<file path="src/rtl/mem_arbiter.sv">
// Two-port arbiter sharing one single-port memory between instruction fetch and data access.
// Data wins by default; a waiting fetch wins once it has been passed over STARVE_LIMIT times in a row.
module mem_arbiter #(
    parameter int DATA_WIDTH_POW = 6,
    parameter int ADDR_WIDTH_POW = 6,
    parameter int STARVE_LIMIT   = 4,
    localparam int DATA_WIDTH    = 1 << DATA_WIDTH_POW,
    localparam int ADDR_WIDTH    = 1 << ADDR_WIDTH_POW
) (
    input  logic                  clk_in,
    input  logic                  reset,
    input  logic                  ifReq_in,
    input  logic [ADDR_WIDTH-1:0] ifAddr_in,
    output logic                  ifGnt_out,
    output logic                  ifRvalid_out,
    output logic [31:0]           ifRdata_out,
    input  logic                  dReq_in,
    input  logic                  dWe_in,
    input  logic [ADDR_WIDTH-1:0] dAddr_in,
    input  logic [DATA_WIDTH-1:0] dWdata_in,
    output logic                  dGnt_out,
    output logic                  dRvalid_out,
    output logic [DATA_WIDTH-1:0] dRdata_out,
    output logic                  memReq_out,
    output logic                  memWe_out,
    output logic [ADDR_WIDTH-1:0] memAddr_out,
    output logic [DATA_WIDTH-1:0] memWdata_out,
    input  logic [DATA_WIDTH-1:0] memRdata_in
);

    localparam int CW = $clog2(STARVE_LIMIT + 1);

    // Handshake: a requester holds req until it sees its grant in the same cycle;
    // the grant accepts the request, and a read returns Rvalid exactly one cycle later.
    typedef enum logic [1:0] {
        OWN_NONE  = 2'd0,
        OWN_FETCH = 2'd1,
        OWN_DATA  = 2'd2
    } owner_t;

    owner_t          owner;
    logic            owner_hi_word;
    logic [CW-1:0]   starve_cnt;
    logic            at_limit;
    logic            if_gnt;
    logic            d_gnt;

    assign at_limit = (starve_cnt == CW'(STARVE_LIMIT));

    // Grants are forced low while reset is held so nothing reaches the memory.
    always_comb begin
        if_gnt = 1'b0;
        d_gnt  = 1'b0;
        if (reset) begin
            if_gnt = ifReq_in & (~dReq_in | at_limit);
            d_gnt  = dReq_in & ~if_gnt;
        end
    end

    assign ifGnt_out    = if_gnt;
    assign dGnt_out     = d_gnt;
    assign memReq_out   = if_gnt | d_gnt;
    assign memWe_out    = d_gnt & dWe_in;
    assign memAddr_out  = if_gnt ? ifAddr_in : dAddr_in;
    assign memWdata_out = dWdata_in;

    always_ff @(posedge clk_in or negedge reset) begin
        if (!reset) begin
            starve_cnt    <= '0;
            owner         <= OWN_NONE;
            owner_hi_word <= 1'b0;
        end else begin
            if (if_gnt || !ifReq_in)
                starve_cnt <= '0;
            else if (d_gnt && !at_limit)
                starve_cnt <= starve_cnt + CW'(1);

            if (if_gnt) begin
                owner         <= OWN_FETCH;
                owner_hi_word <= ifAddr_in[2];
            end else if (d_gnt && !dWe_in) begin
                owner <= OWN_DATA;
            end else begin
                owner <= OWN_NONE;
            end
        end
    end

    assign ifRvalid_out = (owner == OWN_FETCH);
    assign dRvalid_out  = (owner == OWN_DATA);
    assign dRdata_out   = memRdata_in;

    // A wide memory word holds two instructions; address bit 2 picks the half.
    generate
        if (DATA_WIDTH >= 64) begin : g_wide
            assign ifRdata_out = owner_hi_word ? memRdata_in[63:32] : memRdata_in[31:0];
        end else begin : g_narrow
            assign ifRdata_out = memRdata_in[31:0];
        end
    endgenerate

    logic unused_addr_bits;
    assign unused_addr_bits = ^{ifAddr_in[ADDR_WIDTH-1:3], ifAddr_in[1:0]};

endmodule

</file>
<file path="config.mk">
export PLATFORM = asap7
export DESIGN_NAME = mem_arbiter
export DESIGN_NICKNAME = d
export VERILOG_FILES = /design/src/rtl/mem_arbiter.sv
export SDC_FILE = /design/constraint.sdc
export NUM_CORES = 1
export LEC_CHECK = 0
export ABC_AREA = 1
export BUFFER_PORTS_ARGS = -buffer_cell BUFx2_ASAP7_75t_R
export CAP_MARGIN = 20
export CORE_AREA = 1 1 16 16.2
export CORNER = TC
export CTS_CLUSTER_SIZE = 20
export DETAILED_ROUTE_END_ITERATION = 6
export DIE_AREA = 0 0 17 17.2
export GPL_ROUTABILITY_DRIVEN = 0
export GPL_TIMING_DRIVEN = 0
export PLACE_DENSITY = 0.56
export SLEW_MARGIN = 30
export SYNTH_ARGS = -nofsm -noshare
export SYNTH_HDL_FRONTEND = slang
export SYNTH_SLANG_ARGS = --single-unit
export TNS_END_PERCENT = 5
</file>
<file path="constraint.sdc">
# times in ps, capacitances in fF
create_clock -name clk_in -period 265 [get_ports clk_in]
set_clock_uncertainty 20 [all_clocks]
set_input_delay 26.5 -clock clk_in [delete_from_list [all_inputs] [get_ports clk_in]]
set_output_delay 26.5 -clock clk_in [all_outputs]
set_load 3 [all_outputs]
</file>
==> results_dict.tcl, run 1 <==
set metrics [dict create \
    post-route-min-period_ps 339 \
    syn2layout_area_growth_pct 88.7 \
    cp-end-kind "primary output" \
    cts_tree "done" \
    reg2reg_from "starve_cnt[1]" \
    setup_slack_ps -73.7 \
    portBuffers 426 \
    worst_pin_slew_ps 66.0 \
    postRouteAntennaNets 0 \
    violations "setup timing" \
    start_util_pct 19.2 \
    cp_max_fo 10 \
    powerDensity_nw_per_um2 5780 \
    core_area_um2 226 \
    io_pins 491 \
    hold_violations 0 \
    detail_route.first_pass.iterations 3 \
    ff_latch_area_um2 2.27 \
    final_design_area_no_fill_um2 82.1 \
    ir_drop_mv 1.49 \
    dp_slack_ps -38.8 \
    ys_types 22 \
    grt_pass1_wl_mm 2.99 \
    period_share_pct 128 \
    numClockSinks 6 \
    slew_violations 0 \
    clock_latency_ps 45 \
    drt-total-wl_mm 2.04 \
    track_usage_pct 8.02 \
    whs_path_depth 4 \
    drive_gt1_share_pct 74.0 \
    vias 5563 \
    drc 0 \
    h-tree-depth 1 \
    syn_avg_cell_area_um2 0.0967 \
    hold_class "input pin to flop" \
    die_w_um 17 \
    grt_pass1_vias 5722 \
    drt_iter0_markers 42 \
    clk_pin_slew_ps 11 \
    r2r_end "owner_hi_word" \
    max_freq_mhz 2950 \
    status "complete, but fails checks" \
    r2r_setup_slack_ps 1 \
    placed_cell_area_um2 78.0 \
    dieHeight_um 17.2 \
    synth-seq-area-share_pct 5.23 \
    relSlewSlack_pct 79.4 \
    ctsLongestPathBuffers 2 \
    fin_nets 1163 \
    grt_start_max_net_pins 11 \
    antennaDiodeCount 0 \
    cts_root_buf "BUFx4" \
    vias_per_cell 5.50 \
    setup_viol 98 \
    crit_required_ps 219 \
    crit_arrival_ps 292 \
    dieArea_um2 292 \
    rsz0062_at_grt "yes" \
    post-dp-hpwl_mm 1.84 \
    fillers 1204 \
    fp-row-count 56 \
    startpoint_type "flop" \
    p_leak_nw 71.9 \
    min_from "dWe_in" \
    multiInputGateArea_um2 28.5 \
    synthesis.area_um2 43.5 \
    whs_endpoint "owner[1]" \
    critPathKind "flop to primary output" \
    maxCapViolCount 0 \
    tns_ps -5100 \
    syn_inst 450 \
    ys_seq_elements 6 \
    routedWlPerCell_um 2.02 \
    grt_overflow 0 \
    cts_buffers 3 \
    rr_worst_depth 7 \
    yosysWarnings 1 \
]
==> worst max-delay path, cell delays in order (launching register included) <==
cell and delay [ps]:
DFFASRHQNx1 78, NAND2x2 23, OAI21x1 20, NAND3x2 28, BUFx12f 27, BUFx12f 22
NOR2x1 12, NOR2x1 11, BUFx3 21
==> power breakdown <==
| part | internal [mW] | switching (mW) |
|---|---|---|
| clock | 0.0201 | 0.00947 |
| sequential | 0.0195 | 0.00259 |
| combinational | 0.213 | 0.209 |
==> flip-flops by register name, indices dropped and copies added, names as in the netlist <==
| register | count |
|---|---|
| owner | 2 |
| starve_cnt | 3 |
| owner_hi_word | 1 |
==> stage by stage <==
step,util (%),instances,power (mW),hold slack [ps]
floorplan,-,455,0.259,-14.7
global placement,34.5,993,0.424,6.89
detailed placement,34.5,993,0.424,7.25
CTS,36.0,1011,0.476,3.92
global route,36.3,1012,0.495,5.16
finish,36.3,1012,0.474,5.42
==> Yosys cell counts <==
cell / count / area share (%)
BUFx2: 141 / 24
NOR2x1: 112 / 23
AOI21x1: 64 / 17
AND2x2: 35 / 7.0
AO21x1: 33 / 6.6
NOR2x2: 20 / 6.7
BUFx3: 8 / 1.6
DFFASRHQNx1: 6 / 5.2
INVx1: 6 / 0.60
BUFx12f: 5 / 3.0
NAND2x1: 4 / 0.80
NAND3x1: 3 / 1.1
NAND2x2: 2 / 0.67
OAI21x1: 2 / 0.54
XOR2x2: 2 / 0.74
BUFx4f: 1 / 0.27
BUFx6f: 1 / 0.34
NAND3x2: 1 / 0.67
OA21x2: 1 / 0.23
OR2x2: 1 / 0.20
OR3x1: 1 / 0.20
TIEHIx1: 1 / 0.10
==> area by class of cell <==
class / instances / area share [%]
sequential: 6 / 2.77
multi-input combinational: 281 / 34.8
clock buffer: 3 / 0.373
tap: 112 / 3.98
buffer: 156 / 15.6
timing repair buffer: 442 / 41.8
tie: 6 / 0.320
inverter: 6 / 0.337
==> how the worst max path moves through the flow <==
stage	start	end	slack (ps)	depth (start not counted)
after floorplan	starve_cnt[0]	memAddr_out[42]	0.8	7
after global placement	starve_cnt[0]	memAddr_out[47]	-39	7
after detailed placement	starve_cnt[0]	memAddr_out[47]	-39	7
after CTS	starve_cnt[1]	memAddr_out[25]	-77	8
after global routing	starve_cnt[1]	memAddr_out[21]	-87	7
final	starve_cnt[1]	memAddr_out[33]	-74	8
==> repair_timing <==
action,in CTS,in global routing
hold buffers,5,0
setup buffers,7,1
pin swaps,7,1
endpoints found under the setup margin,99,99
gates cloned,3,0
gates resized for setup,82,13
hold endpoints to repair,8,0
==> metal layers <==
metal	global-route usage, %	routed length [um]	up-vias
M7	0	0	-
M6	0	0	2
M5	5.42	256	2
M4	5.87	356	295
M3	13.0	754	585
M2	16.0	675	2494
M1	-	-	2185
==> cell families (layout without fill, tap and decap cells) <==
logic type	after synthesis	in the layout	share of synthesized area, %
other cells	1	6	0.101
buf+inv	162	607	29.5
xor+xnor	2	2	0.737
flops	6	6	5.23
compound gates	100	100	24.6
simple gates	179	179	39.9
==> layout by cell type, fill, tap and decap left out, types with 6 or more instances in the layout <==
master / instances
AND2x2: 34
AO21x1: 33
AOI21x1: 64
BUFx12f: 7
BUFx2: 510
BUFx3: 62
BUFx6f: 18
DFFASRHQNx1: 6
NOR2x1: 110
NOR2x2: 22
TIEHIx1: 6
(Power assumes the default switching activity.)
==> run 2, diff against run 1 <==
--- a/config.mk
+++ b/config.mk
@@ -14,8 +14,9 @@
 export DETAILED_ROUTE_END_ITERATION = 6
 export DIE_AREA = 0 0 17 17.2
 export GPL_ROUTABILITY_DRIVEN = 0
-export GPL_TIMING_DRIVEN = 0
+export GPL_TIMING_DRIVEN = 1
 export PLACE_DENSITY = 0.56
+export RECOVER_POWER = 100
 export SLEW_MARGIN = 30
 export SYNTH_ARGS = -nofsm -noshare
 export SYNTH_HDL_FRONTEND = slang
==> results_dict.tcl, run 2 (same netlist as run 1, synthesis figures left out) <==
set metrics [dict create \
    status "complete, but fails checks" \
    violations "hold timing, setup timing" \
    drive_gt1_share_pct 66.7 \
    grt.busiest_layer "M2" \
    use_m4_pct 4.96 \
    max_freq_mhz 2960 \
    postCtsHoldBufs 2 \
    clk_pin_slew_ps 12 \
    syn2layout_area_growth_pct 58.1 \
    drt_iter0_markers 12 \
    largest_reg_flops 3 \
    start_util_pct 19.2 \
    critPathKind "flop to primary output" \
    setup_viol 95 \
    post-route-min-period_ps 338 \
    track_usage_pct 6.84 \
    rsz0062_at_grt "yes" \
    fillers 1102 \
    portBuffers 362 \
    max_stage_delay_ps 69 \
    cts_tree "done" \
    final_design_area_no_fill_um2 68.8 \
    post-dp-hpwl_mm 1.48 \
    hold_violations 1 \
    slew_violations 0 \
    grt_start_max_net_pins 78 \
    numClockSinks 6 \
    mostFrequentLayoutCell "BUFx2" \
    grt_use_m2_pct 13.6 \
    h-tree-depth 1 \
    startpoint_type "flop" \
    ir_drop_mv 1.37 \
    vias_per_cell 5.82 \
    ctsLongestPathBuffers 2 \
    drt-total-wl_mm 1.78 \
    mostFrequentLayoutCells "302 x BUFx2, 110 x NOR2x1, 71 x BUFx3" \
    routedWlPerCell_um 2.18 \
    m3_usage_pct 10.6 \
    cp-end-kind "primary output" \
    core_area_um2 226 \
    dp_slack_ps -30.5 \
    crit_arrival_ps 291 \
    vias 4747 \
    cp_max_fo 14 \
    multiInputGateArea_um2 28.5 \
    clock_latency_ps 46 \
    whs_ps -3.34 \
    relSlewSlack_pct 22.1 \
    crit_required_ps 219 \
    maxCapViolCount 0 \
    dieArea_um2 292 \
    dieHeight_um 17.2 \
    antennaDiodeCount 0 \
    cts_buffers 3 \
    worst_pin_slew_ps 249 \
    drc 0 \
    setup_slack_ps -72.8 \
    grt_overflow 0 \
    powerDensity_nw_per_um2 5960 \
    grt_pass1_vias 4748 \
    detail_route.first_pass.iterations 4 \
    io_pins 491 \
    cts_root_buf "BUFx4" \
    top_register "starve_cnt" \
    cpMaxStageDelayCell "DFFASRHQNx1" \
    grt_pass1_wl_mm 2.54 \
    fp-row-count 56 \
    crit_chain "BUFx3 -> NAND3x1 -> AOI21x1 -> BUFx6f -> BUFx12f -> AOI21x1 -> NOR2x1 -> BUFx3" \
    period_share_pct 127 \
    fin_nets 966 \
    p_leak_nw 61.3 \
    hold_class "input pin to asynchronous set/reset pin" \
    postRouteAntennaNets 0 \
    largestRegisters "starve_cnt x3, owner x2, owner_hi_word x1" \
    ff_latch_area_um2 2.27 \
    placed_cell_area_um2 63.4 \
    die_w_um 17 \
]
==> run 2: cell count changes in the layout (fill, tap and decap cells not counted), moves of 2 or more <==
cell / change
BUFx3: +9
BUFx12f: +4
BUFx6f: -2
BUFx2: -208
==> run 2: cell type report <==
cell class	count	share of cell area (%)
sequential	6	3.31
inverter	6	0.466
timing repair buffer	401	49.2
clock buffer	3	0.445
multi-input combinational	281	41.4
tie	6	0.381
tap	112	4.75
==> run 2: through the flow <==
| stage | TNS (ps) | utilization (%) | hold slack, ps | instances | power, mW |
|---|---|---|---|---|---|
| final | -4703 | 30.4 | -3.34 | 815 | 0.410 |
| after global routing | -5437 | 30.4 | -0.174 | 815 | 0.426 |
| after CTS | -4522 | 30.2 | 3.45 | 813 | 0.411 |
| after detailed placement | -1532 | 28.0 | 33.1 | 792 | 0.356 |
| after global placement | -1337 | 28.0 | 33.1 | 792 | 0.356 |
| after floorplan | 0 | - | -14.7 | 455 | 0.259 |
==> run 2: layer usage <==
metal | wire [um] | vias to the layer above
M7 | 0 | -
M6 | 50 | 2
M5 | 186 | 78
M4 | 316 | 251
M3 | 636 | 462
M2 | 586 | 2163
M1 | - | 1791
==> run 2: timing repair <==
action | CTS | global route
gates resized for setup | 94 | 15
setup buffers | 10 | 1
endpoints found under the setup margin | 98 | 102
pin swaps | 45 | 26
endpoints found under the hold margin | 7 | 1
gates cloned | 6 | 1
==> run 2: worst paths after layout <==
kind	endpoint	cells past startpoint	start	slack (ps)
setup reg to reg	owner[1]	8	starve_cnt[0]	-5
hold reg to reg	starve_cnt[2]	3	starve_cnt[2]	87
max in group asynchronous	starve_cnt[1]	3	reset	190
setup / recovery	memAddr_out[11]	8	starve_cnt[0]	-73
hold / removal	owner[1]	3	reset	-3
min in group clk_in	owner[1]	4	dWe_in	3
==> run 2: critical path: cells and delay by family (launching register included) <==
kind,cells,cell delay (ps)
compound gates,2,35
flops,1,69
simple gates,2,33
buf+inv,4,103
==> run 2: power breakdown <==
group / internal (mW) / leakage [nW] / switching (mW)
logic: 0.174 / 60.1 / 0.184
registers: 0.0195 / 0.910 / 0.00141
clock network: 0.0202 / 0.358 / 0.0105
==> run 3, diff against run 2 <==
--- a/config.mk
+++ b/config.mk
@@ -6,16 +6,16 @@
 export NUM_CORES = 1
 export LEC_CHECK = 0
 export ABC_AREA = 1
-export BUFFER_PORTS_ARGS = -buffer_cell BUFx2_ASAP7_75t_R
 export CAP_MARGIN = 20
-export CORE_AREA = 1 1 16 16.2
+export CORE_AREA = 1 1 15.8 16
 export CORNER = TC
 export CTS_CLUSTER_SIZE = 20
 export DETAILED_ROUTE_END_ITERATION = 6
-export DIE_AREA = 0 0 17 17.2
+export DIE_AREA = 0 0 16.8 17
+export DONT_BUFFER_PORTS = 1
 export GPL_ROUTABILITY_DRIVEN = 0
 export GPL_TIMING_DRIVEN = 1
-export PLACE_DENSITY = 0.56
+export PLACE_DENSITY = 0.35
 export RECOVER_POWER = 100
 export SLEW_MARGIN = 30
 export SYNTH_ARGS = -nofsm -noshare
==> results_dict.tcl, run 3 (same netlist as run 1, synthesis figures left out) <==
set metrics [dict create \
    status "complete, but fails checks" \
    violations "setup timing" \
    routedWlPerCell_um 3.18 \
    startpoint_type "flop" \
    critPathKind "flop to primary output" \
    portBuffers 0 \
    vias 3220 \
    cp_max_fo 15 \
    r2r_end "owner_hi_word" \
    postRouteAntennaNets 0 \
    tns_ps -4023 \
    cpMaxStageDelayCell "DFFASRHQNx1" \
    dp_slack_ps -14.6 \
    crit_chain "BUFx3 -> NAND3x1 -> AOI21x1 -> BUFx6f -> BUFx6f -> AOI21x1 -> NOR2x1" \
    syn2layout_area_growth_pct -7.61 \
    r2r_setup_slack_ps -1 \
    h-tree-depth 1 \
    reg2reg_from "starve_cnt[1]" \
    cts_root_buf "BUFx4" \
    fillers 890 \
    grt_use_m2_pct 8.31 \
    crit_arrival_ps 282 \
    detail_route.first_pass.iterations 3 \
    whs_path_depth 4 \
    rr_worst_depth 8 \
    power_switching_mw 0.127 \
    antennaDiodeCount 0 \
    dieHeight_um 17 \
    whs_endpoint "owner[1]" \
    numClockSinks 6 \
    setup_slack_ps -63.5 \
    max_freq_mhz 3040 \
    drive_gt1_share_pct 32.2 \
    clkPwrFrac_pct 12.6 \
    max_stage_delay_ps 69 \
    hold_violations 0 \
    grt.busiest_layer "M3" \
    slew_violations 0 \
    seqPwrFrac_pct 8.6 \
    rsz0062_at_grt "yes" \
    worst_pin_slew_ps 288 \
    ctsLongestPathBuffers 2 \
    critPathBufInv 3 \
    hold_class "input pin to flop" \
    cp-end-kind "primary output" \
    core_area_um2 219 \
    use_m4_pct 5.54 \
    drt_iter0_markers 20 \
    io_pins 491 \
    top_register "starve_cnt" \
    min_from "dWe_in" \
    dp_cells 423 \
    vias_per_cell 7.17 \
    path_delay_family "buffers and inverters" \
    post-dp-hpwl_mm 1.17 \
    die_w_um 16.8 \
    cts_tree "done" \
    p_int_mw 0.112 \
    grt_pass1_vias 3129 \
    post-route-min-period_ps 328 \
    grt_overflow 0 \
    m3_usage_pct 8.94 \
    ir_drop_mv 1.06 \
    relSlewSlack_pct 9.87 \
    layout.cells.non_filler 449 \
    clk_pin_slew_ps 12 \
    mostFrequentLayoutCells "106 x NOR2x1, 64 x AOI21x1, 35 x AND2x2" \
    largestRegisters "starve_cnt x3, owner x2, owner_hi_word x1" \
    placed_cell_area_um2 36.2 \
    clock_latency_ps 46 \
    swShare_pct 53.1 \
    final_design_area_no_fill_um2 40.2 \
    p_leak_nw 31.0 \
    comb_power_share_pct 78.8 \
    largest_reg_flops 3 \
    period_share_pct 124 \
    powerDensity_nw_per_um2 5960 \
    drt-total-wl_mm 1.43 \
    dieArea_um2 286 \
    grt_pass1_wl_mm 1.85 \
    fin_nets 602 \
    start_util_pct 19.9 \
    drc 0 \
    crit_required_ps 219 \
    track_usage_pct 5.21 \
    fp-row-count 55 \
    grt_start_max_net_pins 74 \
    cts_buffers 3 \
    mostFrequentLayoutCell "NOR2x1" \
    maxCapViolCount 0 \
    setup_viol 69 \
]
-- run 3: power by group through the flow --
stage	Sequential (mW)	Clock (mW)	Combinational [mW]
final	0.0207	0.0301	0.189
after CTS	0.0207	0.0311	0.182
after detailed placement	0.0210	0	0.177
after floorplan	0.0220	0	0.237
after global routing	0.0208	0.0330	0.198
after global placement	0.0211	0	0.176
-- run 3: per-stage QoR --
step,power [mW],utilization (%),hold WS (ps)
2_1_floorplan,0.259,-,-14.7
3_3_place_gp,0.197,16.5,-3.89
3_5_place_dp,0.198,16.5,-3.39
4_1_cts,0.233,17.2,1.59
5_1_grt,0.251,18.4,9.11
6_report,0.240,18.4,7.81
-- run 3: worst register-to-register path, stage delays in order (launching register included) --
cell and delay, ps:
DFFASRHQNx1 69, BUFx3 29, NAND3x1 19, AOI21x1 16, BUFx6f 26, BUFx6f 27
NAND3x2 17, BUFx3 30, NAND2x2 8
-- run 3: repair_timing --
item | CTS | global route
gates resized for setup | 7 | 22
hold endpoints to repair | 11 | 0
endpoints found under the setup margin | 78 | 102
hold buffers | 11 | 0
pin swaps | 16 | 34
setup buffers | 0 | 5
cloned | 0 | 7
-- run 3: layout make-up --
class | instances | area, um^2 | area share, %
clock buffer | 3 | 0.306 | 0.762
inverter | 6 | 0.262 | 0.653
timing repair buffer | 37 | 5.03 | 12.5
sequential | 6 | 2.27 | 5.66
multi-input combinational | 281 | 28.9 | 71.8
tie | 6 | 0.262 | 0.653
tap | 110 | 3.21 | 7.98
-- run 3: worst max-delay path by stage --
stage | start | depth (start not counted) | endpoint
after floorplan | starve_cnt[0] | 7 | memAddr_out[42]
after global placement | starve_cnt[0] | 6 | memAddr_out[2]
after detailed placement | starve_cnt[0] | 6 | memWe_out
after CTS | starve_cnt[0] | 6 | memAddr_out[37]
after global routing | starve_cnt[1] | 7 | memAddr_out[20]
final | starve_cnt[1] | 7 | memAddr_out[20]
-- run 3: per-layer routing --
| layer | vias up | wire length (um) |
|---|---|---|
| M7 | - | 0 |
| M6 | 0 | 11 |
| M5 | 34 | 157 |
| M4 | 252 | 311 |
| M3 | 472 | 557 |
| M2 | 1400 | 389 |
| M1 | 1062 | - |
